<file path="config.mk">
export PLATFORM = ihp-sg13g2
export DESIGN_NAME = pure_literal_emitter
export DESIGN_NICKNAME = d
export VERILOG_FILES = /design/src/rtl/pure_literal_emitter.sv
export SDC_FILE = /design/constraint.sdc
export NUM_CORES = 2
export LEC_CHECK = 0
export BUFFER_PORTS_ARGS = -buffer_cell sg13g2_buf_2
export CAP_MARGIN = 10
export CORE_MARGIN = 24
export CORE_UTILIZATION = 28
export CTS_BUF_LIST = sg13g2_buf_4
export DETAILED_ROUTE_END_ITERATION = 12
export PLACE_DENSITY_LB_ADDON = 0.15
export SETUP_SLACK_MARGIN = 0.1
export SLEW_MARGIN = 20
export SYNTH_ARGS = -nofsm -noshare
export SYNTH_HDL_FRONTEND = slang
export SYNTH_SLANG_ARGS = --single-unit
</file>
<file path="constraint.sdc">
create_clock -name clk -period 5.3 [get_ports clk]
set_input_delay 0.53 -clock clk [delete_from_list [all_inputs] [get_ports clk]]
set_output_delay 0.53 -clock clk [all_outputs]
set_load 0.03 [all_outputs]
</file>
<file path="src/rtl/pure_literal_emitter.sv">
// Emits one signed literal (+v / -v) per set bit of a captured pure-variable bitmap, lowest index first.
// Latency: first literal the cycle after load; done pulses the cycle after the last transfer.
// Backpressure: valid/ready; lit_out holds while lit_ready is low, and nothing depends combinationally on lit_ready.
module pure_literal_emitter #(
    parameter int WIDTH    = 9,
    parameter int OUT_SIZE = 256
) (
    input  logic                clk,
    input  logic                reset,
    input  logic                load,
    input  logic [OUT_SIZE-1:0] pure_in,
    input  logic [OUT_SIZE-1:0] polarity_in,
    output logic                lit_valid,
    input  logic                lit_ready,
    output logic [WIDTH-1:0]    lit_out,
    output logic                busy,
    output logic                done,
    output logic [WIDTH-1:0]    count
);

    // Largest representable magnitude bounds which variable indices can ever be emitted.
    localparam int MAG_LIM  = (WIDTH > 31) ? OUT_SIZE : (1 << (WIDTH - 1));
    localparam int EMIT_LIM = (MAG_LIM < OUT_SIZE) ? MAG_LIM : OUT_SIZE;

    typedef enum logic [1:0] {
        IDLE = 2'd0,
        SCAN = 2'd1,
        DONE = 2'd2
    } state_t;

    state_t              state;
    logic [OUT_SIZE-1:0] pending;
    logic [OUT_SIZE-1:0] polarity;
    logic [OUT_SIZE-1:0] cap_mask;
    logic [OUT_SIZE-1:0] sel_onehot;
    logic [OUT_SIZE-1:0] rest_mask;
    logic [WIDTH-1:0]    sel_idx;
    logic                sel_pos;
    logic [WIDTH-1:0]    cnt;
    logic                xfer;

    // Variable 0 is reserved and unrepresentable indices are dropped at capture.
    always_comb begin
        cap_mask = '0;
        for (int i = 0; i < OUT_SIZE; i++) begin
            cap_mask[i] = (i != 0) && (i < EMIT_LIM) && pure_in[i];
        end
    end

    always_comb begin
        sel_idx = '0;
        sel_pos = 1'b0;
        for (int i = EMIT_LIM - 1; i >= 0; i--) begin
            if (pending[i]) begin
                sel_idx = WIDTH'(i);
                sel_pos = polarity[i];
            end
        end
    end

    assign sel_onehot = pending & (-pending);
    assign rest_mask  = pending & ~sel_onehot;

    assign lit_valid = (state == SCAN) && (pending != '0);
    assign lit_out   = sel_pos ? sel_idx : (WIDTH'(0) - sel_idx);
    assign xfer      = lit_valid && lit_ready;
    assign busy      = (state != IDLE);
    assign done      = (state == DONE);
    assign count     = cnt;

    always_ff @(posedge clk) begin
        if (reset) begin
            state    <= IDLE;
            pending  <= '0;
            polarity <= '0;
            cnt      <= '0;
        end else begin
            case (state)
                IDLE: begin
                    if (load) begin
                        pending  <= cap_mask;
                        polarity <= polarity_in;
                        cnt      <= '0;
                        state    <= SCAN;
                    end
                end
                SCAN: begin
                    if (pending == '0) begin
                        state <= DONE;
                    end else if (xfer) begin
                        pending <= rest_mask;
                        cnt     <= cnt + WIDTH'(1);
                        // Finishing on the last transfer keeps done one cycle behind it.
                        if (rest_mask == '0) begin
                            state <= DONE;
                        end
                    end
                end
                DONE: begin
                    state <= IDLE;
                end
                default: begin
                    state <= IDLE;
                end
            endcase
        end
    end

endmodule

</file>
# [Word-level counts from Yosys, hierarchy flattened]
# Index checks and enable logic that the tools add are counted.
# Widths: inputs -> output; s select.
[word_totals] reg_bits=523 in_bits=516 elab_cells=554
[classes] add_sub_neg=3 eq_ne=7 muxes=526 bitwise=3 n_reduce_logical=11
[ops] op="$mux 9" n=165
[ops] op="$mux 256" n=3
[ops] op="$mux 8" n=95
[ops] op="$and 256x256->256" n=2
[ops] op="$logic_not 256->1" n=2
[ops] op="$pmux 256 s2" n=1
[ops] op="$mux 1" n=256
[ops] op="$neg 256->256" n=1
[ops] op="$not 256->256" n=1
[ops] op="$reduce_bool 256->1" n=1
[ops] op="$pmux 9 s2" n=1
[ops] op="$add 9x1->9 const B" n=1
[ops] op="$sub 1x9->9 const A" n=1
[ops] op="$mux 2" n=4
[ops] op="$ne 2x2->1 const B" n=3
[ops] op="$pmux 2 s2" n=1
[ops] op="$reduce_and 4->1" n=1
[ops] op="$reduce_bool 2->1" n=2
[ops] op="$ne 3x1->1 const B" n=1
[ops] op="$ne 3x2->1 const B" n=1
[ops] op="$reduce_and 3->1" n=1
[ops] op="$eq 2x1->1 const B" n=1
[ops] op="$eq 2x2->1 const B" n=1
[ops] op="$logic_and 1x1->1" n=2
[ops] op="2 further kinds" n=2

# [Depth between registers and ports, before layout]
[logic_depth] ltp_word=258 mapped_depth=20 ltp_nobuf=11

# [Worst setup path before layout]
# No wires, ideal clock.
[synth_timing] kind="register to register" from="reg pending[111]" to="reg state[0]" setup_ps=119 t_arrival_ps=2352 path_slack_ps=2829 stages_incl_launch_ff=18 synth_period_minus_slack_ps=2471 cell_sequence="dfrbpq_1 buf_4 or4_1 buf_1 or4_1 buf_1 or4_1 buf_4 or3_1 buf_8 buf_8 or4_1 a221oi_1 nand4_1 nor4_1 nand4_1 or4_1 a21o_1"
[synth_between] elab_chain_cells=7 elab_cells_between_ends=14 classes_between="add/sub: 1; eq/ne: 2; mux: 2; bitwise: 3; reduce/logical: 6"
[synth_rtl] element="start: declaration" line="32" source="logic [OUT_SIZE-1:0] pending;"
[synth_rtl] element="start signal: assignment" line="81" source="pending <= cap_mask;"
[synth_rtl] element="start signal: assignment" line="91" source="pending <= rest_mask;"
[synth_rtl] element="$neg 256->256" line="61" source="assign sel_onehot = pending & (-pending);"
[synth_rtl] element="$and 256x256->256" line="61"
[synth_rtl] element="$not 256->256" line="62" source="assign rest_mask = pending & ~sel_onehot;"
[synth_rtl] element="$and 256x256->256" line="62"
[synth_rtl] element="$logic_not 256->1" line="94" source="if (rest_mask == '0) begin"
[synth_rtl] element="$ne 3x1->1 (no line)"
[synth_rtl] element="$reduce_and 3->1 (no line)"
[synth_rtl] element="end signal: assignment" line="95" source="state <= DONE;"
[synth_rtl] element="end signal: assignment" line="100" source="state <= IDLE;"
[synth_rtl] element="end signal: assignment" line="103" source="state <= IDLE;"
[synth_rtl] element="end: declaration" line="31" source="state_t state;"
# Several ways; a longest one is shown, not always the timed one.
# A chain may end at the register's enable or synchronous reset.

# [Worst setup path after layout]
[layout_timing] from="reg pending[192]" to="out lit_out[4]"
[layout_between] elab_chain_cells=195 elab_cells_between_ends=388 classes_between="add/sub: 1; mux: 387"
[layout_rtl] element="$mux 8 (32 in a row)" line="54" source="if (pending[i]) begin"
[layout_rtl] element="$mux 9 (161 in a row)" line="54"
[layout_rtl] element="$sub 1x9->9" line="65" source="assign lit_out = sel_pos ? sel_idx : (WIDTH'(0) - sel_idx);"
[layout_rtl] element="$mux 9 *" line="65"
[layout_rtl] element="end: declaration" line="15" source="output logic [WIDTH-1:0] lit_out,"
# Mark *: on every way between the ends. The rest lies on a longest branch, timed or not.

==> impl_metrics.ini <==
[sta]
finalCriticalPeriod_ps = 4710
whs_ps = 125
finalClockSkew_ps = 63.4
hold_violations = 0
drv_fanout = 1
worst_slew_pin_slew_ps = 797
rsz0062_at_grt = no
slew_headroom = 0.682
finalMaxSlewViolations = 0
max_freq_mhz = 212
finalCritPeriodShare = 0.889
fin_setup_tns_ps = 0
final-setup-viol-count = 0
finalWorstSetupSlack_ps = 590

[grt]
antenna_found_initial = 1
grt_start_max_net_pins = 17
grt_use_total = 0.109
grt_pass1_vias = 40100
overflow = 0
grt_pass1_wl_mm = 344

[worst_setup_path]
reg2reg_slack_ps = 840
crit_fanout = 8
r2r-start = pending[32]
crit_type = flop to output port
reg2reg_to = state[0]
worstRegToRegCells = 12
critPathCaptureType = output port
critPathRequiredTime_ps = 4770
worstPathArrival_ps = 4180
critPathLaunchType = flop

[power_and_ir_drop]
p_clk_frac = 0.206
seqPwrFrac = 0.570
cell_internal_pwr_mw = 7.34
combPwrFrac = 0.224
p_sw_mw = 2.85
p_per_area_mw_per_mm2 = 130
switching_share = 0.280
p_leak_nw = 10100
vdd_drop_max_mv = 2.53

[yosys]
synth-main-ff-cell = dfrbpq_1
yosys.area.top_type = dfrbpq_1
synth_common_cells = nand2_1 (944), dfrbpq_1 (521), a21oi_1 (488), buf_1 (367), nor2_1 (361)
yosys_warnings = 1
ys_seq_elements = 521
synth_area_per_cell_um2 = 13.4
synth.area.top_cells = dfrbpq_1 (38%), nand2_1 (10%), a21oi_1 (6.6%)
ys_types = 35
synth_area_mm2 = 0.0670
yosysMostFrequentCell = nand2_1
ys_seq_area_frac = 0.381
yosys.area.top_type_share = 0.381
syn_inst = 4984

[clock_tree]
numCtsBuffers = 123
clkLatencyLatePin_ps = 610
htreeDepth = 4
cts-root-buf = buf_4
cts.reportedPaths.clkPinSlew_ps = 50
cts_buffer_depth = 3
numClockSinks = 521
ctsResizeCount = 0
cts_tree = built

[detailed_routing]
wl_metal3_mm = 121
drc = 0
drt_wl_total_mm = 252
antenna_left = 0
wl_metal4_mm = 12.1
drt-wirelength-per-cell_um = 40.3
wl_metal2_mm = 118
via_per_inst = 6.38
vias = 39900
firstDrtPassIters = 5
drt-initial-drc-count = 2738

[placement]
port_buffers = 534
dp.final_hpwl_mm = 214
routabilityCongestion = 0.561
placed_area_mm2 = 0.0734
dp_slack_ps = 1060

[floorplanning]
taps = 0
die_w_um = 537
design.portCount = 537
design.die.area_mm2 = 0.288
start_util = 0.283
core_area_mm2 = 0.236
die_y_um = 537
row_count = 128

[final_layout]
syn_to_final_growth_pct = 16.9
diodes = 0
drive_gt1_frac = 0.128
final_area_mm2 = 0.0782
final_util = 0.331
fin_nets = 6702
fill_cells = 16300

[min_path]
hp-start = polarity_in[157]
min_path_cells = 3
hold_path_end = polarity[157]
hp-class = primary input to flop

[status]
violations = max-fanout violations
status = finished with violations

[run]
cap_viol_max_count = 0
## critical path, stage by stage, from the launching register on
cell and delay (ps):
dfrbpq_1 290, nor2_1 360, a221oi_1 180, or4_1 250, nand4_1 70, or3_1 140
nor2b_1 90, nor4_1 480, o21ai_1 380, a221oi_1 650, nor2_1 170, xnor2_1 320
buf_2 210
## state kept, by name (all words and copies together), names as in the netlist
register and count:
polarity 255, state 2, count 9, pending 255
## power by group through the flow
stage                     registers, mW  logic, mW  clock network (mW)
final                              5.81       2.29                2.10
after global placement             5.88       2.18                   0
after CTS                          5.81       2.19                2.11
after detailed placement           5.88       2.19                   0
after floorplan                    5.72       1.48                   0
after global routing               5.83       2.51                2.29
## cell usage in the layout (no fill, tap or decap), types with 9 or more instances in the layout
cell type / n
a21oi_1: 488
tiehi: 521
buf_4: 130
a221oi_1: 213
or2_1: 92
inv_1: 183
nor2_1: 361
mux2_1: 10
nor2b_1: 115
buf_2: 546
nand3b_1: 30
nor4_1: 138
and3_1: 14
nand2_1: 944
and4_1: 32
nand2b_1: 81
nor3_2: 10
dfrbpq_1: 521
inv_2: 17
a21o_1: 37
nand4_1: 140
or3_1: 24
nand3_1: 160
nor2_2: 14
dlygate4sd3_1: 159
xnor2_1: 9
o21ai_1: 334
buf_1: 498
or4_1: 51
nor3_1: 159
a22oi_1: 47
nor4_2: 75
and2_1: 88
## layout make-up
cell class / count / area [µm²] / share of cell area
Sequential cell: 521 / 25500 / 0.326
Clock inverter: 60 / 390 / 0.00499
Inverter: 146 / 795 / 0.0102
Tie cell: 521 / 3780 / 0.0483
Clock buffer: 129 / 1870 / 0.0239
Timing Repair Buffer: 1204 / 11200 / 0.143
Multi-Input combinational cell: 3669 / 34700 / 0.443
## metal layers
layer / vias up / track usage / share of wire
Metal1: 19700 / - / -
Metal5: - / 0.000654 / 0.0024
Metal4: 38 / 0.00529 / 0.048
Metal2: 18800 / 0.244 / 0.47
Metal3: 1343 / 0.190 / 0.48
## stage by stage
step,std cells,power (mW)
after floorplan,5504,7.20
after global placement,5902,8.06
after detailed placement,5902,8.06
after CTS,6091,10.1
after global routing,6250,10.6
final,6250,10.2
## repair_timing
action                                 in CTS  in global routing
hold buffers                                0                159
setup endpoints to repair                   0                  0
setup buffers                               0                  0
endpoints found under the hold margin       0                159
## kinds of logic (layout without fill, tap and decap cells)
| logic type | Yosys count | in the layout | synth area share |
|---|---|---|---|
| xor+xnor | 10 | 10 | 0.00217 |
| buf+inv | 793 | 1539 | 0.100 |
| mux | 10 | 10 | 0.00271 |
| flops | 521 | 521 | 0.381 |
| compound gates | 1119 | 1119 | 0.172 |
| other cells | 1 | 521 | 0.000108 |
| simple gates | 2530 | 2530 | 0.341 |
## worst max path at each step
stage                       from          to  slack (ps)  cells past startpoint
floorplan           pending[111]    state[0]        2830                     17
global placement     pending[33]    state[0]        1140                     12
detailed placement   pending[33]    state[0]        1060                     12
CTS                 pending[192]  lit_out[6]         440                     12
global route        pending[192]  lit_out[4]         120                     12
finish              pending[192]  lit_out[4]         590                     12
Power figures use the tool's default switching activity.
